==> src/rtl/mem_arb_pkg.sv <==
// Shared types and constants for the memory arbiter and its fill sequencer.
// A block is 8 halfword-aligned 16-bit words; the base is the address above the 4 offset bits.
package mem_arb_pkg;

  localparam int WORDS_PER_BLOCK   = 8;
  localparam int MEM_LATENCY       = 4;
  localparam int BLOCK_OFFSET_BITS = 4;
  localparam int WORD_IDX_W        = 3;
  localparam int ADDR_W            = 16;
  localparam int DATA_W            = 16;
  localparam int BASE_W            = ADDR_W - BLOCK_OFFSET_BITS;

  typedef enum logic [1:0] {
    IDLE    = 2'd0,
    I_FILL  = 2'd1,
    D_FILL  = 2'd2,
    D_WRITE = 2'd3
  } arb_state_e;

  function automatic logic [ADDR_W-1:0] word_addr(input logic [BASE_W-1:0]     base,
                                                  input logic [WORD_IDX_W-1:0] idx);
    return {base, idx, 1'b0};
  endfunction

endpackage

==> src/rtl/mem_fill_seq.sv <==
// Block-fill sequencer: issues one read per cycle for a block and counts returned words.
// Shared by I and D fills; start_i reloads the base and clears both counters.
module mem_fill_seq
  import mem_arb_pkg::*;
(
  input  logic                  clk,
  input  logic                  rst,
  input  logic                  start_i,
  input  logic                  active_i,
  input  logic [BASE_W-1:0]     base_i,
  input  logic                  data_valid_i,
  output logic                  issue_o,
  output logic [ADDR_W-1:0]     addr_o,
  output logic                  recv_o,
  output logic [WORD_IDX_W-1:0] word_o,
  output logic                  last_o
);

  // ic_q carries one extra bit so "all reads issued" is simply its MSB.
  logic [WORD_IDX_W:0]   ic_q, ic_d;
  logic [WORD_IDX_W-1:0] rc_q, rc_d;
  logic [BASE_W-1:0]     base_q, base_d;

  assign issue_o = active_i && !ic_q[WORD_IDX_W];
  assign addr_o  = word_addr(base_q, ic_q[WORD_IDX_W-1:0]);
  assign recv_o  = active_i && data_valid_i;
  assign word_o  = rc_q;
  assign last_o  = recv_o && (rc_q == WORD_IDX_W'(WORDS_PER_BLOCK - 1));

  always_comb begin
    ic_d   = ic_q;
    rc_d   = rc_q;
    base_d = base_q;
    if (start_i) begin
      ic_d   = '0;
      rc_d   = '0;
      base_d = base_i;
    end else begin
      if (issue_o) ic_d = ic_q + 1'b1;
      // The 3-bit receive counter wraps to 0 on the last word, leaving it ready for the next fill.
      if (recv_o)  rc_d = rc_q + 1'b1;
    end
  end

  always_ff @(posedge clk) begin
    if (rst) begin
      ic_q   <= '0;
      rc_q   <= '0;
      base_q <= '0;
    end else begin
      ic_q   <= ic_d;
      rc_q   <= rc_d;
      base_q <= base_d;
    end
  end

endmodule

==> src/rtl/mem_arbiter.sv <==
// Arbitrates the single memory port between I-fill, D-fill and D write-through.
// Grant is registered in IDLE; fills take 12 cycles to done, stores 1 cycle; stalls are combinational.
module mem_arbiter
  import mem_arb_pkg::*;
(
  input  logic                  clk,
  input  logic                  rst,
  input  logic                  icache_miss,
  input  logic [ADDR_W-1:0]     icache_miss_addr,
  input  logic                  dcache_miss,
  input  logic [ADDR_W-1:0]     dcache_miss_addr,
  input  logic                  dcache_wr,
  input  logic [ADDR_W-1:0]     dcache_wr_addr,
  input  logic [DATA_W-1:0]     dcache_wr_data,
  input  logic [DATA_W-1:0]     mem_data_out,
  input  logic                  mem_data_valid,
  output logic                  mem_enable,
  output logic                  mem_wr,
  output logic [ADDR_W-1:0]     mem_addr,
  output logic [DATA_W-1:0]     mem_data_in,
  output logic [DATA_W-1:0]     fill_data,
  output logic [WORD_IDX_W-1:0] fill_word,
  output logic                  ifill_we,
  output logic                  dfill_we,
  output logic                  ifill_done,
  output logic                  dfill_done,
  output logic                  dwr_done,
  output logic                  if_stall,
  output logic                  mem_stall
);

  arb_state_e state_q, state_d;
  logic       i_wait_q, i_wait_d;

  logic                  fill_start;
  logic                  fill_active;
  logic [BASE_W-1:0]     fill_base;
  logic                  seq_issue;
  logic [ADDR_W-1:0]     seq_addr;
  logic                  seq_recv;
  logic [WORD_IDX_W-1:0] seq_word;
  logic                  seq_last;

  logic unused_offset_bits;
  assign unused_offset_bits = ^{icache_miss_addr[BLOCK_OFFSET_BITS-1:0],
                                dcache_miss_addr[BLOCK_OFFSET_BITS-1:0]};

  assign fill_active = (state_q == I_FILL) || (state_q == D_FILL);

  mem_fill_seq u_fill_seq (
    .clk          (clk),
    .rst          (rst),
    .start_i      (fill_start),
    .active_i     (fill_active),
    .base_i       (fill_base),
    .data_valid_i (mem_data_valid),
    .issue_o      (seq_issue),
    .addr_o       (seq_addr),
    .recv_o       (seq_recv),
    .word_o       (seq_word),
    .last_o       (seq_last)
  );

  always_ff @(posedge clk) begin
    if (rst) begin
      state_q  <= IDLE;
      i_wait_q <= 1'b0;
    end else begin
      state_q  <= state_d;
      i_wait_q <= i_wait_d;
    end
  end

  always_comb begin
    state_d     = state_q;
    fill_start  = 1'b0;
    fill_base   = '0;
    mem_enable  = 1'b0;
    mem_wr      = 1'b0;
    mem_addr    = '0;
    mem_data_in = '0;
    fill_data   = '0;
    fill_word   = '0;
    ifill_we    = 1'b0;
    dfill_we    = 1'b0;
    ifill_done  = 1'b0;
    dfill_done  = 1'b0;
    dwr_done    = 1'b0;

    case (state_q)
      IDLE: begin
        // A starved I-miss beats any D-side request once it has been passed over.
        if (i_wait_q && icache_miss) state_d = I_FILL;
        else if (dcache_miss)        state_d = D_FILL;
        else if (dcache_wr)          state_d = D_WRITE;
        else if (icache_miss)        state_d = I_FILL;
        fill_start = (state_d == I_FILL) || (state_d == D_FILL);
        fill_base  = (state_d == I_FILL) ? icache_miss_addr[ADDR_W-1:BLOCK_OFFSET_BITS]
                                         : dcache_miss_addr[ADDR_W-1:BLOCK_OFFSET_BITS];
      end
      I_FILL, D_FILL: begin
        mem_enable = seq_issue;
        if (seq_issue) mem_addr = seq_addr;
        if (seq_recv) begin
          fill_data = mem_data_out;
          fill_word = seq_word;
        end
        ifill_we   = seq_recv && (state_q == I_FILL);
        dfill_we   = seq_recv && (state_q == D_FILL);
        ifill_done = seq_last && (state_q == I_FILL);
        dfill_done = seq_last && (state_q == D_FILL);
        if (seq_last) state_d = IDLE;
      end
      D_WRITE: begin
        mem_enable  = 1'b1;
        mem_wr      = 1'b1;
        mem_addr    = dcache_wr_addr;
        mem_data_in = dcache_wr_data;
        dwr_done    = 1'b1;
        state_d     = IDLE;
      end
      default: state_d = IDLE;
    endcase
  end

  always_comb begin
    i_wait_d = i_wait_q;
    if ((dfill_done || dwr_done) && icache_miss) i_wait_d = 1'b1;
    if ((state_q == IDLE) && (state_d == I_FILL)) i_wait_d = 1'b0;
  end

  assign if_stall  = icache_miss && !ifill_done;
  assign mem_stall = (dcache_miss && !dfill_done) || (dcache_wr && !dwr_done);

endmodule

==> config.mk <==
export PLATFORM = ihp-sg13g2
export DESIGN_NAME = mem_arbiter
export DESIGN_NICKNAME = d
export VERILOG_FILES = /design/src/rtl/mem_arb_pkg.sv /design/src/rtl/mem_fill_seq.sv /design/src/rtl/mem_arbiter.sv
export SDC_FILE = /design/constraint.sdc
export NUM_CORES = 1
export LEC_CHECK = 0
export ABC_AREA = 1
export BUFFER_PORTS_ARGS = -buffer_cell sg13g2_buf_2
export CAP_MARGIN = 10
export CORE_MARGIN = 35
export CORE_UTILIZATION = 35
export DETAILED_ROUTE_END_ITERATION = 7
export HOLD_SLACK_MARGIN = 0.06
export PLACE_DENSITY_LB_ADDON = 0.12
export RECOVER_POWER = 50
export SETUP_SLACK_MARGIN = 0.2
export SYNTH_ARGS = -nofsm -noshare
export SYNTH_HDL_FRONTEND = slang
export SYNTH_SLANG_ARGS = --single-unit
export TNS_END_PERCENT = 10
==> constraint.sdc <==
create_clock -name clk -period 1.7 [get_ports clk]
set_input_delay 0 -clock clk [delete_from_list [all_inputs] [get_ports clk]]
set_output_delay 0 -clock clk [all_outputs]
set_load 0.02 [all_outputs]
==> ihp-sg13g2_excerpts/config.mk <==
# Excerpt of ihp-sg13g2/config.mk
# A value set with ?= is a default, which the design's own settings replace.
export DONT_USE_CELLS += \
sg13g2_lgcp_1 \
sg13g2_sighold \
sg13g2_slgcp_1 \
sg13g2_dfrbp_2
export CORE_MARGIN ?= 17.5
export PLACE_DENSITY ?= 0.65
export MIN_ROUTING_LAYER    ?= Metal2
export MAX_ROUTING_LAYER    ?= Metal5
==> ihp-sg13g2_excerpts/tech.lef <==
# Excerpt of ihp-sg13g2/lef/sg13g2_tech.lef
LAYER Metal1
  TYPE ROUTING ;
  DIRECTION HORIZONTAL ;
  PITCH 0.42 ;
  WIDTH 0.16 ;
END Metal1
LAYER Metal2
  TYPE ROUTING ;
  DIRECTION VERTICAL ;
  PITCH 0.48 ;
  WIDTH 0.20 ;
END Metal2
LAYER Metal3
  TYPE ROUTING ;
  DIRECTION HORIZONTAL ;
  PITCH 0.42 ;
  WIDTH 0.20 ;
END Metal3
LAYER Metal4
  TYPE ROUTING ;
  DIRECTION VERTICAL ;
  PITCH 0.48 ;
  WIDTH 0.20 ;
END Metal4
LAYER Metal5
  TYPE ROUTING ;
  DIRECTION HORIZONTAL ;
  PITCH 0.42 ;
  WIDTH 0.20 ;
END Metal5
# Excerpt of ihp-sg13g2/lef/sg13g2_stdcell.lef
SITE CoreSite
  CLASS CORE ;
  SIZE 0.48 BY 3.78 ;
END CoreSite
==> ihp-sg13g2_excerpts/setRC.tcl <==
# Excerpt of ihp-sg13g2/setRC.tcl
# kohm/um and pF/um, for estimates until the routed wires are extracted.
set_layer_rc -layer Metal2 -resistance 2.53519E-03 -capacitance 1.69121E-04
set_layer_rc -layer Metal3 -resistance 1.54329E-03 -capacitance 1.82832E-04
set_layer_rc -layer Metal4 -resistance 6.31424E-04 -capacitance 1.66454E-04
set_layer_rc -layer Metal5 -resistance 6.84051E-04 -capacitance 8.57431E-05
set_wire_rc -signal -resistance 2.07259E-03 -capacitance 1.73072E-04
set_wire_rc -clock -resistance 2.48603E-03 -capacitance 1.44812E-04
==> ihp-sg13g2_excerpts/cells.lib <==
/* An excerpt, not the whole library; the values are those that the flow read. It holds, for a
   selection of cell families, the type with the most instances after synthesis. Some cells of the
   worst setup path after layout are included. Delay tables are given for some arcs of that path,
   cut to the rows and columns near its slews and loads. Other cells, attributes and tables are
   omitted. */
/* ihp-sg13g2/lib/sg13g2_stdcell_typ_1p20V_25C.lib */
library (sg13g2_stdcell_typ_1p20V_25C) {
  delay_model : table_lookup;
  capacitive_load_unit (1,pf);
  leakage_power_unit : "1pW";
  time_unit : "1ns";
  voltage_unit : "1V";
  input_threshold_pct_fall : 50;
  input_threshold_pct_rise : 50;
  nom_temperature : 25;
  nom_voltage : 1.2;
  output_threshold_pct_fall : 50;
  output_threshold_pct_rise : 50;
  slew_lower_threshold_pct_fall : 20;
  slew_lower_threshold_pct_rise : 20;
  slew_upper_threshold_pct_fall : 80;
  slew_upper_threshold_pct_rise : 80;
  operating_conditions (sg13g2_stdcell_typ_1p20V_25C) {
    process : 1;
    temperature : 25;
    voltage : 1.2;
  }
  lu_table_template (TIMING_DELAY_7x7ds1) {
    variable_1 : input_net_transition;
    variable_2 : total_output_net_capacitance;
  }
  cell (sg13g2_dfrbpq_1) {
    area : 48.9888;
    cell_leakage_power : 510.516;
    pin (Q) {
      direction : "output";
      function : "IQ";
      timing () {
        related_pin : "CLK";
        timing_sense : non_unate;
        timing_type : rising_edge;
        cell_rise (TIMING_DELAY_7x7ds1) {
          index_1 ("0.0186, 0.0966");
          index_2 ("0.0234, 0.039, 0.0648");
          values ( \
            "0.221556, 0.264872, 0.336742", \
            "0.259702, 0.303134, 0.374646" \
          );
        }
      }
    }
    pin (CLK) {
      direction : "input";
      capacitance : 0.00276968;
    }
    pin (D) {
      direction : "input";
      capacitance : 0.00141962;
    }
    pin (RESET_B) {
      direction : "input";
      capacitance : 0.00508666;
    }
    ff (IQ,IQN) {
      clear : "RESET_B'";
      clocked_on : "CLK";
      next_state : "D";
    }
  }
  cell (sg13g2_inv_1) {
    area : 5.4432;
    cell_leakage_power : 63.0032;
    pin (Y) {
      direction : "output";
      function : "!(A)";
      timing () {
        related_pin : "A";
        timing_sense : negative_unate;
        timing_type : combinational;
        cell_fall (TIMING_DELAY_7x7ds1) {
          index_1 ("0.0966, 0.174, 0.3294");
          index_2 ("0.001, 0.0234");
          values ( \
            "0.0396842, 0.11785", \
            "0.0504068, 0.151895", \
            "0.0639681, 0.20284" \
          );
        }
      }
    }
    pin (A) {
      direction : "input";
      capacitance : 0.00286745;
    }
  }
  cell (sg13g2_nand2_1) {
    area : 7.2576;
    cell_leakage_power : 81.2456;
    pin (Y) {
      direction : "output";
      function : "!(A*B)";
    }
    pin (A) {
      direction : "input";
      capacitance : 0.00288593;
    }
    pin (B) {
      direction : "input";
      capacitance : 0.00297812;
    }
  }
  cell (sg13g2_nor2_1) {
    area : 7.2576;
    pin (Y) {
      direction : "output";
      function : "!(A+B)";
      timing () {
        related_pin : "B";
        timing_sense : negative_unate;
        timing_type : combinational;
        cell_rise (TIMING_DELAY_7x7ds1) {
          index_1 ("0.0186, 0.0966, 0.174");
          index_2 ("0.001, 0.0234");
          values ( \
            "0.0354437, 0.167884", \
            "0.0583183, 0.203188", \
            "0.0706742, 0.236449" \
          );
        }
      }
    }
    pin (A) {
      direction : "input";
      capacitance : 0.00304068;
    }
    pin (B) {
      direction : "input";
      capacitance : 0.00291906;
    }
  }
  cell (sg13g2_nor2b_1) {
    area : 9.072;
    cell_leakage_power : 130.258;
    pin (Y) {
      direction : "output";
      function : "!(A+!B_N)";
    }
    pin (A) {
      direction : "input";
      capacitance : 0.00292348;
    }
    pin (B_N) {
      direction : "input";
      capacitance : 0.00226593;
    }
  }
  cell (sg13g2_o21ai_1) {
    area : 9.072;
    cell_leakage_power : 126.64;
    pin (Y) {
      direction : "output";
      function : "!((A1+A2)*B1)";
    }
    pin (A1) {
      direction : "input";
      capacitance : 0.00337155;
    }
    pin (A2) {
      direction : "input";
      capacitance : 0.0033406;
    }
    pin (B1) {
      direction : "input";
      capacitance : 0.00320963;
    }
  }
  cell (sg13g2_or2_1) {
    area : 9.072;
    pin (X) {
      direction : "output";
      function : "(A+B)";
      timing () {
        related_pin : "B";
        timing_sense : positive_unate;
        timing_type : combinational;
        cell_rise (TIMING_DELAY_7x7ds1) {
          index_1 ("0.0186, 0.0966");
          index_2 ("0.001, 0.0234, 0.039");
          values ( \
            "0.0521907, 0.117816, 0.161141", \
            "0.0863646, 0.152687, 0.196159" \
          );
        }
      }
    }
    pin (A) {
      direction : "input";
      capacitance : 0.00246875;
    }
    pin (B) {
      direction : "input";
      capacitance : 0.00229712;
    }
  }
}
[Yosys cells after proc, flatten, opt, wreduce, memory -nomap -nowiden]
Index checks and enable logic that the tools add are counted.
W data, S select, Z words.
Storage, ports and cells
  flip-flop bits (word level): 22
  bits in latches: 0
  RAM bits: 0
  ROM bits: 0
  input bits: 86
  output and inout bits: 60
  logic and storage cells: 62
  memories: 0
Cells by class
  add/sub/neg operators: 2
  multiply operators: 0
  divide/modulo/power cells: 0
  order comparisons: 0
  equal/unequal tests: 7
  shift-type cells: 0
  muxes and demuxes: 23
  bitwise gates (word level): 0
  reduce and logical (&&, ||, !) cells: 25
Operators by type and width (number)
  $mux W16: 4
  $pmux W16 S2: 1
  $mux W12: 2
  $logic_and A1 B1 Y1: 13
  $mux W2: 6
  $eq A2 B1 Y1 const B: 3
  $eq A2 B2 Y1 const B: 3
  $mux W1: 6
  $mux W3: 2
  $pmux W2 S3: 1
  $reduce_or A2 Y1: 3
  $add A4 B1 Y4 const B: 1
  $logic_not A1 Y1: 4
  $logic_or A1 B1 Y1: 4
  $add A3 B1 Y3 const B: 1
  $eq A3 B3 Y1 const B: 1
  $logic_not A2 Y1: 1
  $pmux W1 S2: 1

[Depth between registers and ports, before layout]
  depth after elaboration: 9
  mapped depth: 10
  depth with buffers taken out: 9

[Cells and area by module]
Synthesis repeated with hierarchy kept, for this count alone.
Unflattened totals
  cells, all modules: 304
  area total of the unflattened synthesis: 3463.7 um^2
By module, submodules not included
  mem_arbiter: instances 1, cells an instance 200, area each 1830.7 um^2, seq. area each 147.0 um^2
  mem_fill_seq: instances 1, cells an instance 104, area each 1633.0 um^2, seq. area each 930.8 um^2

[Least setup slack after synthesis]
No wires, ideal clock.
  path type: register to register
  start: reg state_q[1]
  end: reg state_q[0]
  library setup time: 126 ps
  arrival time: 1045 ps
  data required time: 1574 ps
  path slack: 529 ps
  cell stages (with the launch flop): 7
  buffers on the path: 0
  period minus slack after synthesis: 1171 ps
  path through: dfrbpq_1 -> inv_1 -> nor3_1 -> nor2b_1 -> nor2_1 -> nand2_1 -> a21oi_1
Between the ends
  longest elaborated chain between the ends: 6
  elaborated cells on any way between the ends: 10
  those cells by class: eq/ne: 3; mux: 2; reduce/logical: 5
RTL lines
  start: declaration: line mem_arbiter.sv:32  | arb_state_e state_q, state_d;
  start signal: assignment: line mem_arbiter.sv:69  | state_q <= state_d;
  $eq A2 B1 Y1 or $eq A2 B2 Y1 (tied branches): line mem_arbiter.sv:48, mem_arbiter.sv:90
  $logic_or A1 B1 Y1: line mem_arbiter.sv:48  | assign fill_active = (state_q == I_FILL) || (state_q == D_FILL);
  $logic_and A1 B1 Y1: line mem_fill_seq.sv:26  | assign recv_o = active_i && data_valid_i;
  $logic_and A1 B1 Y1: line mem_fill_seq.sv:28  | assign last_o = recv_o && (rc_q == WORD_IDX_W'(WORDS_PER_BLOCK - 1));
  $mux W2: line mem_arbiter.sv:112  | if (seq_last) state_d = IDLE;
  $pmux W2 S3 *: line mem_arbiter.sv:90  | case (state_q)
Mark *: on every way between the ends. The rest lies on a longest branch, timed or not.
A chain may end at the register's enable or synchronous reset.

[Worst setup path in the final report]
  start: reg state_q[1]
  end: reg u_fill_seq.rc_q[0] (netlist: u_fill_seq.word_o[0])
Between the ends
  longest elaborated chain between the ends: 9
  elaborated cells on any way between the ends: 15
  those cells by class: eq/ne: 4; mux: 6; reduce/logical: 5
RTL lines
  $mux W2: line mem_arbiter.sv:96  | else if (icache_miss) state_d = I_FILL;
  $mux W2: line mem_arbiter.sv:95  | else if (dcache_wr) state_d = D_WRITE;
  $mux W2: line mem_arbiter.sv:94  | else if (dcache_miss) state_d = D_FILL;
  $mux W2: line mem_arbiter.sv:93  | if (i_wait_q && icache_miss) state_d = I_FILL;
  $mux W2: line mem_arbiter.sv:90
  $eq A2 B1 Y1 or $eq A2 B2 Y1 (tied branches): line mem_arbiter.sv:97  | fill_start = (state_d == I_FILL) || (state_d == D_FILL);
  $logic_or A1 B1 Y1: line mem_arbiter.sv:97
  $mux W1: line mem_arbiter.sv:90
  $reduce_or A2 Y1 (no line)
  end signal: assignment: line mem_fill_seq.sv:52  | rc_q <= rc_d;
  end: declaration: line mem_fill_seq.sv:21  | logic [WORD_IDX_W-1:0] rc_q, rc_d;
Several ways; a longest one is shown, not always the timed one. The select of a mux whose other input is x is not followed.

[Cells and area after synthesis, for the excerpt's cell types]
Cells by type
  nand2_1: number 65, area of all instances 471.7 um^2
  nor2b_1: number 36, area of all instances 326.6 um^2
  inv_1: number 28, area of all instances 152.4 um^2
  dfrbpq_1: number 22, area of all instances 1077.8 um^2
  o21ai_1: number 18, area of all instances 163.3 um^2
  nor2_1: number 18, area of all instances 130.6 um^2
  other types (16): number 75, area of all instances 731.2 um^2
  total: number 262, area of all instances 3053.6 um^2

[Cell delays on the worst setup path of the routed design]
Extracted parasitics: loads include the wires, and delays are computed at the effective capacitance, not at the whole load.
Start of the path
  path type: register to register
  clock arrival at the launching flip-flop: 0.1914 ns
Arcs
  dfrbpq_1: timing arc CLK to Q, transitions rise to rise, input wire delay 0.0000 ns, input slew 0.0433 ns, fanout 6, load 0.0277 pF, cell delay 0.2455 ns, arrival at the output 0.4369 ns
  inv_1: timing arc A to Y, transitions rise to fall, input wire delay 0.0002 ns, input slew 0.1182 ns, fanout 2, load 0.0072 pF, cell delay 0.0659 ns, arrival at the output 0.5030 ns
  nor2_1: timing arc B to Y, transitions fall to rise, input wire delay 0.0000 ns, input slew 0.0450 ns, fanout 2, load 0.0070 pF, cell delay 0.0799 ns, arrival at the output 0.5830 ns
  or2_1: timing arc B to X, transitions rise to rise, input wire delay 0.0000 ns, input slew 0.0779 ns, fanout 4, load 0.0206 pF, cell delay 0.1360 ns, arrival at the output 0.7191 ns
  nand2_1: timing arc A to Y, transitions rise to fall, input wire delay 0.0001 ns, input slew 0.0916 ns, fanout 7, load 0.0253 pF, cell delay 0.1706 ns, arrival at the output 0.8898 ns
  nor2_1: timing arc B to Y, transitions fall to rise, input wire delay 0.0003 ns, input slew 0.1542 ns, fanout 3, load 0.0172 pF, cell delay 0.1834 ns, arrival at the output 1.0734 ns
  nor4_2: timing arc B to Y, transitions rise to fall, input wire delay 0.0002 ns, input slew 0.1727 ns, fanout 1, load 0.0055 pF, cell delay 0.0875 ns, arrival at the output 1.1611 ns
  dlygate4sd3_1: timing arc A to X, transitions fall to fall, input wire delay 0.0000 ns, input slew 0.0548 ns, fanout 1, load 0.0049 pF, cell delay 0.3925 ns, arrival at the output 1.5537 ns
End of the path
  arrival time: 1.5537 ns
  data required time: 1.7768 ns
  path slack: 0.2231 ns

==> qor.csv <==
metric,value,unit
I/O Pins,146,
root buffer cell,buf_4,
GRT Util Overall,0.0557,
Post-Route WL,11.4,mm
initial antenna violation count,0,
r2r worst-path depth,7,
placed wire-length estimate,10.2,mm
htree depth,2,
leakage,234,nW
die footprint,0.0267,sq mm
worst clock skew,0.00180,ns
die height,163,um
postcts setup bufs,0,
yosys warns,1,
Clock Latency Late Sink,0.19,ns
VDD IR max,1.85,mV
Worst slew margin,0.895,
post-synthesis simple-gate area fraction,0.433,
syn_area_per_cell,11.7,sq um
antenna-violating nets left,0,
Final Setup Violations,0,
max-fanout violation count,0,
pwr/cell area,308,mW/mm^2
first-pass GRT wire length,15.8,mm
"Distinct cells, synth",22,
RSZ-0062 raised after global routing,true,
# Max-Cap Violations,0,
post-synthesis mux area share,0,
"Arr. time, crit path",1.55,ns
Slew Limit Fails,0,
ANT cells,0,
GRT overflow,0,
minimum clock period,1.48,ns
sequential area share after synthesis,0.353,
clock buffer count from CTS,5,
Mapped Area,0.00305,sq mm
Die Width,163,um
Clock Pin Slew Worst Setup and Hold Paths,0.04,ns
starting density of the core,0.377,
core area,0.00810,sq mm
share of layout cells above drive strength 1,0.280,
clk sinks,22,
crit path max fanout,7,
P&R area growth vs syn,51.6,%
first-iteration detailed-routing DRC count,87,
clock tree buffer depth,2,
hold path cells,5,
Metal2 Use GR,0.123,
vias in the first global route,2063,
Setup crit end kind,register,
GRT Max-Usage Layer,Metal2,
CP startpoint kind,register,
xor and xnor fraction of the mapped netlist area,0.00951,
dominant cell type by area after synthesis,dfrbpq_1,
Metal3 Usage GRT,0.102,
Post-Syn Instances,262,
Power Total,1.43,mW
number of port buffers,137,
TAP cells,0,
Placed Cells,423,
Synth Register Bits,22,
hold crit path type,in2reg,
fill cell count,514,
Area contributors post-synth,"dfrbpq_1 35%, nand2_1 15%, nor2b_1 11%, nand3_1 7.4%, o21ai_1 5.3%",
first-pass detailed-route iteration total,4,
Final TNS setup,0,ns
worst slew pin tran,0.264,ns
achievable frequency,0.677,GHz
run status,completed,
post-synth top area share,0.353,
Wirelength per Cell,26.0,um
fin nets,526,
Vias,2008,
CTS tree,built,
Post-Layout Cell Count,440,
routing usage on Metal4,0,
crit path kind,reg2reg,
final hold vios,0,
post-route clock period utilization,0.869,
post-synthesis compound-gate area fraction,0.0951,
row count,23,
DRC viols,0,
Crit path required time,1.78,ns
GPL Wtd Cong,0.605,
largest net degree at the start of global routing,9,
main combinational cell family by area after synthesis,simple AND/OR/NAND/NOR gates,
vias per inst,4.56,
## cells by family (layout without fill, tap and decap cells)
group / Yosys count / count (layout)
compound gates: 31 / 31
xor+xnor: 2 / 2
buf+inv: 46 / 203
flops: 22 / 22
other cells: 1 / 22
simple gates: 160 / 160
## synth_stat cells (all sizes together)
master / n
a21oi: 12
xnor2: 2
dfrbpq: 22
o21ai: 18
nor2: 20
nand2: 70
inv: 32
nand3: 25
nor3: 4
nor4: 4
nor2b: 36
tiehi: 1
a21o: 1
or2: 1
buf: 14
## registers in the layout, indices dropped and copies added, names as in the netlist
register           count
u_fill_seq.base_q     12
u_fill_seq.ic_q        4
u_fill_seq.word_o      3
state_q                2
i_wait_q               1
## routing by layer
metal | routed length [um] | vias to the layer above
Metal3 | 5750 | 10
Metal4 | 60 | 0
Metal2 | 5610 | 833
Metal1 | - | 1165
Metal5 | 0 | -
## area by class of cell
class                      instances  area (sq um)  area share
clock inverter                     2          10.9     0.00235
inverter                          32           185      0.0400
multi-input combinational        193          1640       0.354
clock buffer                       5          72.6      0.0157
sequential                        22          1080       0.233
timing repair buffer             164          1480       0.320
tie                               22           160      0.0345
## path summary, 6_finish.rpt
kind	startpoint	to	slack, ns
worst max register to register	state_q[1]	u_fill_seq.word_o[0]	0.22
worst max-delay path	state_q[1]	u_fill_seq.word_o[0]	0.22
worst min-delay path	icache_miss_addr[9]	u_fill_seq.base_q[5]	0.07
worst min register to register	u_fill_seq.base_q[2]	u_fill_seq.base_q[2]	0.29
## worst max-delay path, cell delays in order (launching register included)
cell and delay [ns]:
dfrbpq_1 0.25, inv_1 0.07, nor2_1 0.08, or2_1 0.14
nand2_1 0.17, nor2_1 0.18, nor4_2 0.09, dlygate4sd3_1 0.39
## repair_timing
item,CTS,global route
hold buffers,10,0
resized for setup,0,5
endpoints found under the setup margin,0,9
hold endpoints to repair,12,0
## power breakdown
group / switching [mW] / internal (mW)
Sequential: 0.0170 / 0.760
Combinational: 0.243 / 0.178
Clock: 0.116 / 0.112
## layout by cell type, fill, tap and decap left out, drive strengths merged
cell type	instances
a21o	1
a21oi	12
buf	159
dfrbpq	22
dlygate4sd3	10
inv	34
nand2	70
nand3	25
nor2	20
nor2b	36
nor3	4
nor4	4
o21ai	18
or2	1
tiehi	22
xnor2	2
## stage by stage
stage / instance area (sq um) / utilization / hold WS (ns) / setup WS, ns
after floorplan: 3210 / - / 0.0603 / 0.529
after global placement: 4430 / 0.547 / 0.203 / 0.513
after detailed placement: 4430 / 0.547 / 0.204 / 0.494
after CTS: 4670 / 0.577 / 0.0608 / 0.232
after global routing: 4630 / 0.572 / 0.0691 / 0.100
final: 4630 / 0.572 / 0.0672 / 0.223
No activity file was read; power rests on OpenSTA's default activity.
